`src/rtl/lcd_timing_gen.sv`:
```
// Raster timing generator for an 800x480 RGB LCD panel.
// Produces DE/HSYNC/VSYNC, active-area coordinates, strobes and a frame count.
module lcd_timing_gen #(
   parameter int H_ACTIVE  = 800,
   parameter int H_FP      = 210,
   parameter int H_SYNC    = 1,
   parameter int H_BP      = 182,
   parameter int V_ACTIVE  = 480,
   parameter int V_FP      = 45,
   parameter int V_SYNC    = 5,
   parameter int V_BP      = 0,
   parameter bit HSYNC_POL = 1'b0,
   parameter bit VSYNC_POL = 1'b0
) (
   input  logic        PixelClk,
   input  logic        nRST,
   input  logic        En,
   output logic [15:0] PixelCount,
   output logic [15:0] LineCount,
   output logic        LCD_DE,
   output logic        LCD_HSYNC,
   output logic        LCD_VSYNC,
   output logic        LineStart,
   output logic        FrameStart,
   output logic [15:0] FrameCount
);

   localparam logic [15:0] HT_LAST = 16'(H_SYNC + H_BP + H_ACTIVE + H_FP - 1);
   localparam logic [15:0] VT_LAST = 16'(V_SYNC + V_BP + V_ACTIVE + V_FP - 1);
   localparam logic [15:0] HA_LO   = 16'(H_SYNC + H_BP);
   localparam logic [15:0] HA_HI   = 16'(H_SYNC + H_BP + H_ACTIVE);
   localparam logic [15:0] VA_LO   = 16'(V_SYNC + V_BP);
   localparam logic [15:0] VA_HI   = 16'(V_SYNC + V_BP + V_ACTIVE);
   localparam logic [15:0] HS_END  = 16'(H_SYNC);
   localparam logic [15:0] VS_END  = 16'(V_SYNC);

   logic [15:0] h;
   logic [15:0] v;
   logic        started;
   logic        h_act;
   logic        v_act;
   logic        h_zero;
   logic        v_zero;

   always_comb begin
      h_act  = (h >= HA_LO) && (h < HA_HI);
      v_act  = (v >= VA_LO) && (v < VA_HI);
      h_zero = (h == 16'd0);
      v_zero = (v == 16'd0);
   end

   // Outputs are a one-cycle-delayed image of (h,v); position advances after.
   always_ff @(posedge PixelClk) begin
      if (!nRST) begin
         h          <= 16'd0;
         v          <= 16'd0;
         started    <= 1'b0;
         PixelCount <= 16'd0;
         LineCount  <= 16'd0;
         LCD_DE     <= 1'b0;
         LCD_HSYNC  <= ~HSYNC_POL;
         LCD_VSYNC  <= ~VSYNC_POL;
         LineStart  <= 1'b0;
         FrameStart <= 1'b0;
         FrameCount <= 16'd0;
      end else if (En) begin
         PixelCount <= h_act ? (h - HA_LO) : 16'd0;
         LineCount  <= v_act ? (v - VA_LO) : 16'd0;
         LCD_DE     <= h_act && v_act;
         LCD_HSYNC  <= (h < HS_END) ? HSYNC_POL : ~HSYNC_POL;
         LCD_VSYNC  <= (v < VS_END) ? VSYNC_POL : ~VSYNC_POL;
         LineStart  <= h_zero;
         FrameStart <= h_zero && v_zero;
         // The first frame start after reset opens frame 0; later ones close a frame.
         if (h_zero && v_zero) begin
            started <= 1'b1;
            if (started) begin
               FrameCount <= FrameCount + 16'd1;
            end
         end
         if (h == HT_LAST) begin
            h <= 16'd0;
            v <= (v == VT_LAST) ? 16'd0 : v + 16'd1;
         end else begin
            h <= h + 16'd1;
         end
      end else begin
         LCD_DE     <= 1'b0;
         LineStart  <= 1'b0;
         FrameStart <= 1'b0;
      end
   end

endmodule
```
`config.mk`:
```
export PLATFORM = ihp-sg13g2
export DESIGN_NAME = lcd_timing_gen
export DESIGN_NICKNAME = d
export VERILOG_FILES = /design/src/rtl/lcd_timing_gen.sv
export SDC_FILE = /design/constraint.sdc
export NUM_CORES = 1
export LEC_CHECK = 0
export ABC_AREA = 1
export ABC_CLOCK_PERIOD_IN_PS = 1900
export BUFFER_PORTS_ARGS = -buffer_cell sg13g2_buf_2
export CORE_AREA = 24 24 141 144
export DETAILED_ROUTE_END_ITERATION = 10
export DIE_AREA = 0 0 165 168
export PLACE_DENSITY_LB_ADDON = 0.3
export SETUP_SLACK_MARGIN = 0.15
export SYNTH_ARGS = -nofsm -noshare
export SYNTH_HDL_FRONTEND = slang
export SYNTH_SLANG_ARGS = --single-unit
```
`constraint.sdc`:
```
create_clock -name PixelClk -period 1.9 [get_ports PixelClk]
set_input_delay 0.095 -clock PixelClk [delete_from_list [all_inputs] [get_ports PixelClk]]
set_output_delay 0.095 -clock PixelClk [all_outputs]
set_load 0.02 [all_outputs]
```
==> results of run 1 <==
[state kept, by name, indices dropped and copies added (netlist names)]
signal	flops
FrameCount	16
FrameStart	1
LCD_DE	1
LCD_HSYNC	1
LCD_VSYNC	1
LineCount	9
LineStart	1
PixelCount	10
h	16
started	1
v	16
[kinds of logic after synthesis]
kind of cell	count (synthesis)	synth area share, %
buffers and inverters	80	7.339
and+or+nand+nor	237	29.54
other	2	0.2089
AOI/OAI and AO/OA	59	7.887
DFF	73	51.48
xor gates and xnor gates	17	3.552
[worst max path at each step]
stage / endpoint / slack, ns / cells after the start / from
after detailed placement: FrameCount[10] / 0.30 / 10 / h[0]
after global placement: FrameCount[10] / 0.31 / 10 / h[13]
after floorplan: FrameCount[15] / 0.58 / 10 / FrameCount[0]
final: FrameCount[10] / 0.32 / 10 / v[0]
after CTS: FrameCount[10] / 0.27 / 10 / h[0]
after global routing: FrameCount[10] / 0.15 / 10 / v[13]
[stage by stage]
stage               util [%]  hold slack (ns)  power [mW]  cell area [µm²]
floorplan                  -           0.2070       2.192             7557
global placement       57.48           0.2794       2.210             7856
detailed placement     57.48           0.2809       2.211             7856
CTS                    60.75          0.01415       3.269             8303
global route           60.91          0.01759       3.348             8324
finish                 60.91          0.03633       3.247             8324
[Yosys cell counts, types with 9 or more instances]
cell      count  area, µm²
dfrbpq_1     73       3576
nand2_1      68      493.5
nor2_1       57      413.7
inv_1        54      293.9
nor3_1       35      317.5
o21ai_1      29      263.1
a21oi_1      27      244.9
nand3_1      25      226.8
buf_1        19      137.9
xnor2_1      12      174.2
nand2_2       9      97.98
[power groups by stage]
stage	sequential, mW	clock [mW]	combinational (mW)
global route	2.09	1.14	0.114
global placement	2.12	0	0.0939
floorplan	2.12	0	0.0715
detailed placement	2.12	0	0.0943
CTS	2.09	1.08	0.0959
finish	2.10	1.05	0.102
[layout make-up]
class | count | area (µm²) | area share (%)
clock buffers | 17 | 391.9 | 4.708
multi-input cells | 313 | 2847 | 34.20
tie cells | 86 | 624.2 | 7.498
inverters | 59 | 333.9 | 4.010
clock inverters | 7 | 38.10 | 0.4577
repair buffers | 59 | 513.5 | 6.168
flip-flops and latches | 73 | 3576 | 42.96
[timing repair]
action | in CTS | in global routing
endpoints found under the setup margin | 0 | 5
hold buffers | 1 | 0
endpoints found under the hold margin | 2 | 0
setup buffers | 0 | 3
[routing by layer]
| layer | up-vias | wire [µm] | global-route usage (%) |
|---|---|---|---|
| Metal1 | 1769 | - | - |
| Metal2 | 1394 | 6189 | 14.72 |
| Metal3 | 56 | 5373 | 9.937 |
| Metal4 | 2 | 271 | 0 |
| Metal5 | - | 33 | 0 |
[critical path, stage by stage, from the launching register on]
cell	delay, ns
dfrbpq_1	0.22
inv_1	0.11
nand3_1	0.15
nor3_1	0.12
nand3_1	0.15
nor2_2	0.09
nand2_2	0.07
nor2_2	0.16
buf_1	0.19
a21oi_1	0.11
nor3_2	0.09
==> results.toml, run 1 <==
[status]
status = "finished, violations left"
violations = "max-fanout violations"

[global_route]
grt_pass1_wl_um = 19350
grt_start_max_net_pins = 17
grt_use_total_pct = 6.052
antenna_found_initial = 0
grt_pass1_vias = 3310
grt_overflow = 0

[pwr]
pwr-share-seq_pct = 64.5
p_int_mw = 2.758
power_frac_comb_pct = 3.1
p_leak_nw = 368.4
vdd_drop_max_v = 0.005170
pwr-share-clk_pct = 32.3
switching_share_pct = 15.06
p_per_area_mw_per_mm2 = 390.1
p_sw_uw = 489.1

[synthesis]
ys_warn_count = 1
synth-seq-cells = 73
syn-cell-area_mm2 = 0.006947
syn_area_per_cell_um2 = 14.84
yosysSeqAreaShare_pct = 51.48
yosysUniqueCellTypes = 33
syn_inst = 468
synth-main-ff-cell = "dfrbpq_1"

[cells_and_area]
area_growth_pct = 19.82
final_nets = 612
fillCellCount = 745
antenna_cells = 0
finalNonFillerCells = 614
layout-drive-gt1-share_pct = 14.66
final_cell_mix = "dfrbpq_1 (73), tiehi (73), nand2_1 (68), inv_1 (61), nor2_1 (57)"

[sta]
worst_slew_pin_slew_ns = 0.3046
tns_ns = 0
post-route-period-util_pct = 82.94
fin_worst_skew_ns = 0.004850
rsz0062_at_grt = "false"
hold_viol = 0
fmax_mhz = 634.6
fin_ws_ns = 0.3241
maxSlewHeadroom_pct = 87.85
setup_viol = 0
drv_fanout = 1
period_needed_ns = 1.576
slew_viol_final = 0

[cts]
clock_latency_ns = 0.33
cts_tree = "done"
cts_resized = 0
clk_pin_slew_ns = 0.03
cts_made_buffers = 17
cts_htree_levels = 4
clock_path_buffers = 2
root_buffer = "buf_4"
clock-sinks = 73

[floorplan]
core_mm2 = 0.01367
taps = 0
start_util_pct = 50.83
dieHeight_um = 168
design.die.area_mm2 = 0.02772
rows = 31
ios = 56
die_x_um = 165

[detailed_routing]
dr.pass1.iters = 4
viasPerCell = 5.246
drtIter0Drc = 165
drcViolationCount = 0
postRouteAntennaNets = 0
avgRoutedWirePerCell_um = 19.33
drt-total-wl_um = 11870
vias = 3221

[critical_path]
ff2ff_path_depth = 10
worstPathArrival_ns = 1.78
r2r_start = "v[0]"
critPathLaunchType = "register"
crit_type = "reg2reg"
r2r_slack_ns = 0.32
required_ns = 2.10
r2r_end = "FrameCount[10]"
cp_max_fo = 7
endpoint_kind = "register"

[placed_design]
io_buffers = 42
post-place-ws_ns = 0.2957
dpl.hpwl_um = 9685
gp_congestion = 0.4978
place_inst = 586

[worst_hold_path]
whs_path_depth = 3
holdCritStartpoint = "nRST"
hold_class = "in2reg"
hold-path-endpoint = "h[0]"

[run]
max-cap-violations = 0
Power figures use the tool's default switching activity.
==> run 2, diff against run 1 <==
Settings changed: ABC_AREA 1 to 0, ABC_CLOCK_PERIOD_IN_PS 1900 to 1600, CORE_AREA 24 24 141 144 to 24 24 145 148, DIE_AREA 0 0 165 168 to 0 0 169 172.
Clock period 1.9 ns to 1.6 ns, I/O delays scaled along.
==> run 2 against run 1 <==
First-iteration DRC count up 24%. Synthesized cell count is 3.0% lower. Highest routed layer is now Metal4. The flow still finishes with violations (max-fanout violations). Wire length is 8.0% higher. Hold slack improved by 0.056 ns. Setup slack lost 0.10 ns. Flip-flop and latch count did not move. Sequential power grew 19%. Register-to-register slack got worse by 0.10 ns. Global-route usage up 0.28 points. Cell count is 1.5% lower.
==> results.toml, run 2 <==
[cells_and_area]
multiInputGateArea_mm2 = 0.003230
area_growth_pct = 17.51
finalNonFillerCells = 605
final_cell_mix = "dfrbpq_1 (73), tiehi (73), nor2_1 (60), buf_2 (48)"
final_nets = 603
finish.utilization_pct = 59.75
largestRegisters = "FrameCount (16), h (16), v (16)"
antenna_cells = 0
regArea_mm2 = 0.003576
fillCellCount = 807
layout-drive-gt1-share_pct = 13.22
fin_area_mm2 = 0.008742

[critical_path]
worstPathArrival_ns = 1.59
required_ns = 1.82
crit_path_start = "v[1]"
r2r_start = "v[1]"
cp_max_fo = 7
ff2ff_path_depth = 7
r2r_end = "FrameCount[14]"
critPathLaunchType = "register"
crit_type = "reg2reg"
r2r_slack_ns = 0.22
endpoint_kind = "register"

[sta]
period_needed_ns = 1.376
worst_slew_pin_slew_ns = 0.2961
tns_ns = 0
fmax_mhz = 726.8
rsz0062_at_grt = "true"
drv_fanout = 1
setup_viol = 0
maxSlewHeadroom_pct = 88.19
slew_viol_final = 0
post-route-period-util_pct = 86.00
holdWs_ns = 0.09254
hold_viol = 0
fin_worst_skew_ns = 0.004275

[synthesis]
yosysSeqAreaShare_pct = 48.07
synth_top_area_cell = "dfrbpq_1"
synth-compound-area-share_pct = 4.804
synth-simple-area-share_pct = 26.73
ys_warn_count = 1
synthTopCellsByArea = "dfrbpq_1 (48%), nor2_1 (6.0%), mux2_1 (4.4%)"
yosysUniqueCellTypes = 37
synth_comb_area_leader = "simple AND/OR/NAND/NOR gates"
yosysMostFrequentCell = "dfrbpq_1"
synth-seq-cells = 73
synth-main-ff-cell = "dfrbpq_1"
syn-cell-area_mm2 = 0.007439
synthMuxAreaShare_pct = 4.390
syn_area_per_cell_um2 = 16.39
ys_top_cells_by_count = "dfrbpq_1 (73), nor2_1 (61), nand2_1 (41)"
synth_xor_area_share_pct = 7.220
syn_inst = 454
yosysTopAreaCellShare_pct = 48.07

[worst_hold_path]
hold-path-endpoint = "v[2]"
whs_path_depth = 4
holdCritStartpoint = "En"
hold_class = "in2reg"

[detailed_routing]
vias = 3264
drt-total-wl_um = 12820
metal3_length_um = 5646
metal2_length_um = 6858
drcViolationCount = 0
avgRoutedWirePerCell_um = 21.19
viasPerCell = 5.395
drtIter0Drc = 204
dr_wl_metal4_um = 312
postRouteAntennaNets = 0
dr.pass1.iters = 4

[global_route]
grt_pass1_wl_um = 21090
grt_start_max_net_pins = 17
grt_overflow = 0
grt_pass1_vias = 3385
antenna_found_initial = 0
grt_use_total_pct = 6.331

[cts]
cts_tree = "done"
cts_htree_levels = 4
clk_pin_slew_ns = 0.04
clock_latency_ns = 0.33
cts_made_buffers = 17
clock_path_buffers = 2
clock-sinks = 73
root_buffer = "buf_4"

[floorplan]
core_mm2 = 0.01463
taps = 0
die_x_um = 169
design.die.area_mm2 = 0.02907
rows = 32
dieHeight_um = 172
start_util_pct = 50.84
ios = 56

[placed_design]
io_buffers = 42
gp_congestion = 0.4983
place_inst = 562
post_dp_cell_area_mm2 = 0.008121
dpl.hpwl_um = 9808

[pwr]
vdd_drop_max_v = 0.006317
p_leak_nw = 405.7
p_per_area_mw_per_mm2 = 447.8

[status]
status = "finished, violations left"
violations = "max-fanout violations"

[run]
max-cap-violations = 0
## run 2: cell count changes after synthesis, sizes merged, moves of 11 or more
cell,previous run,this run
nand4,8,19
xor2,5,18
inv,59,19
nor3,41,17
buf,21,48
mux2,0,18
nand2,77,43
a21oi,28,7
and2,3,23
## run 2: worst max-delay path, cell delays in order, from the launching register on
cell	delay (ns)
dfrbpq_1	0.22
nor3_1	0.13
and4_1	0.21
nand4_1	0.13
buf_4	0.12
buf_2	0.11
nor3_1	0.15
mux2_1	0.19
## run 2: how the worst max path moves through the flow
| stage | to | slack [ns] | cells past startpoint |
|---|---|---|---|
| 6_report | FrameCount[14] | 0.22 | 7 |
| 5_1_grt | v[14] | 0.12 | 6 |
| 4_1_cts | FrameCount[14] | 0.16 | 6 |
| 3_5_place_dp | FrameCount[14] | 0.12 | 6 |
| 3_3_place_gp | FrameCount[14] | 0.13 | 6 |
| 2_1_floorplan | FrameCount[15] | 0.32 | 7 |
## run 2: final cells by class
cell class                 instances  share of cell area [%]
inverter                          19                   1.183
timing repair buffer              92                   8.904
multi-input combinational        311                   36.94
clock buffer                      17                   4.483
clock inverter                     7                  0.4359
tie                               86                   7.140
sequential                        73                   40.91
## run 2: where the power goes
| group | switching, mW | internal (mW) | total (mW) |
|---|---|---|---|
| Combinational | 0.109 | 0.0401 | 0.149 |
| Sequential | 0.0101 | 2.49 | 2.50 |
| Clock | 0.504 | 0.766 | 1.27 |
## run 2: timing repair
item / in CTS / in global routing
pin swaps: 1 / 5
hold buffers: 1 / 0
resized for setup: 2 / 5
hold endpoints to repair: 2 / 0
setup buffers: 2 / 16
setup endpoints to repair: 7 / 38
## run 2: logic make-up after synthesis
logic type / Yosys count
buf+inv: 68
xor+xnor: 37
flops: 73
other cells: 2
compound gates: 38
mux: 18
simple gates: 218
## run 2: through the flow
step / total power, mW / setup slack, ns
floorplan: 2.645 / 0.3230
global placement: 2.655 / 0.1315
detailed placement: 2.658 / 0.1183
CTS: 3.936 / 0.1632
global route: 4.049 / 0.1158
finish: 3.914 / 0.2240
## run 2: routing by layer
layer   part of all wire [%]  global-route usage [%]
Metal4                   2.4                 0.04749
Metal2                    54                   16.27
Metal3                    44                   9.804
Metal5                     0                       0
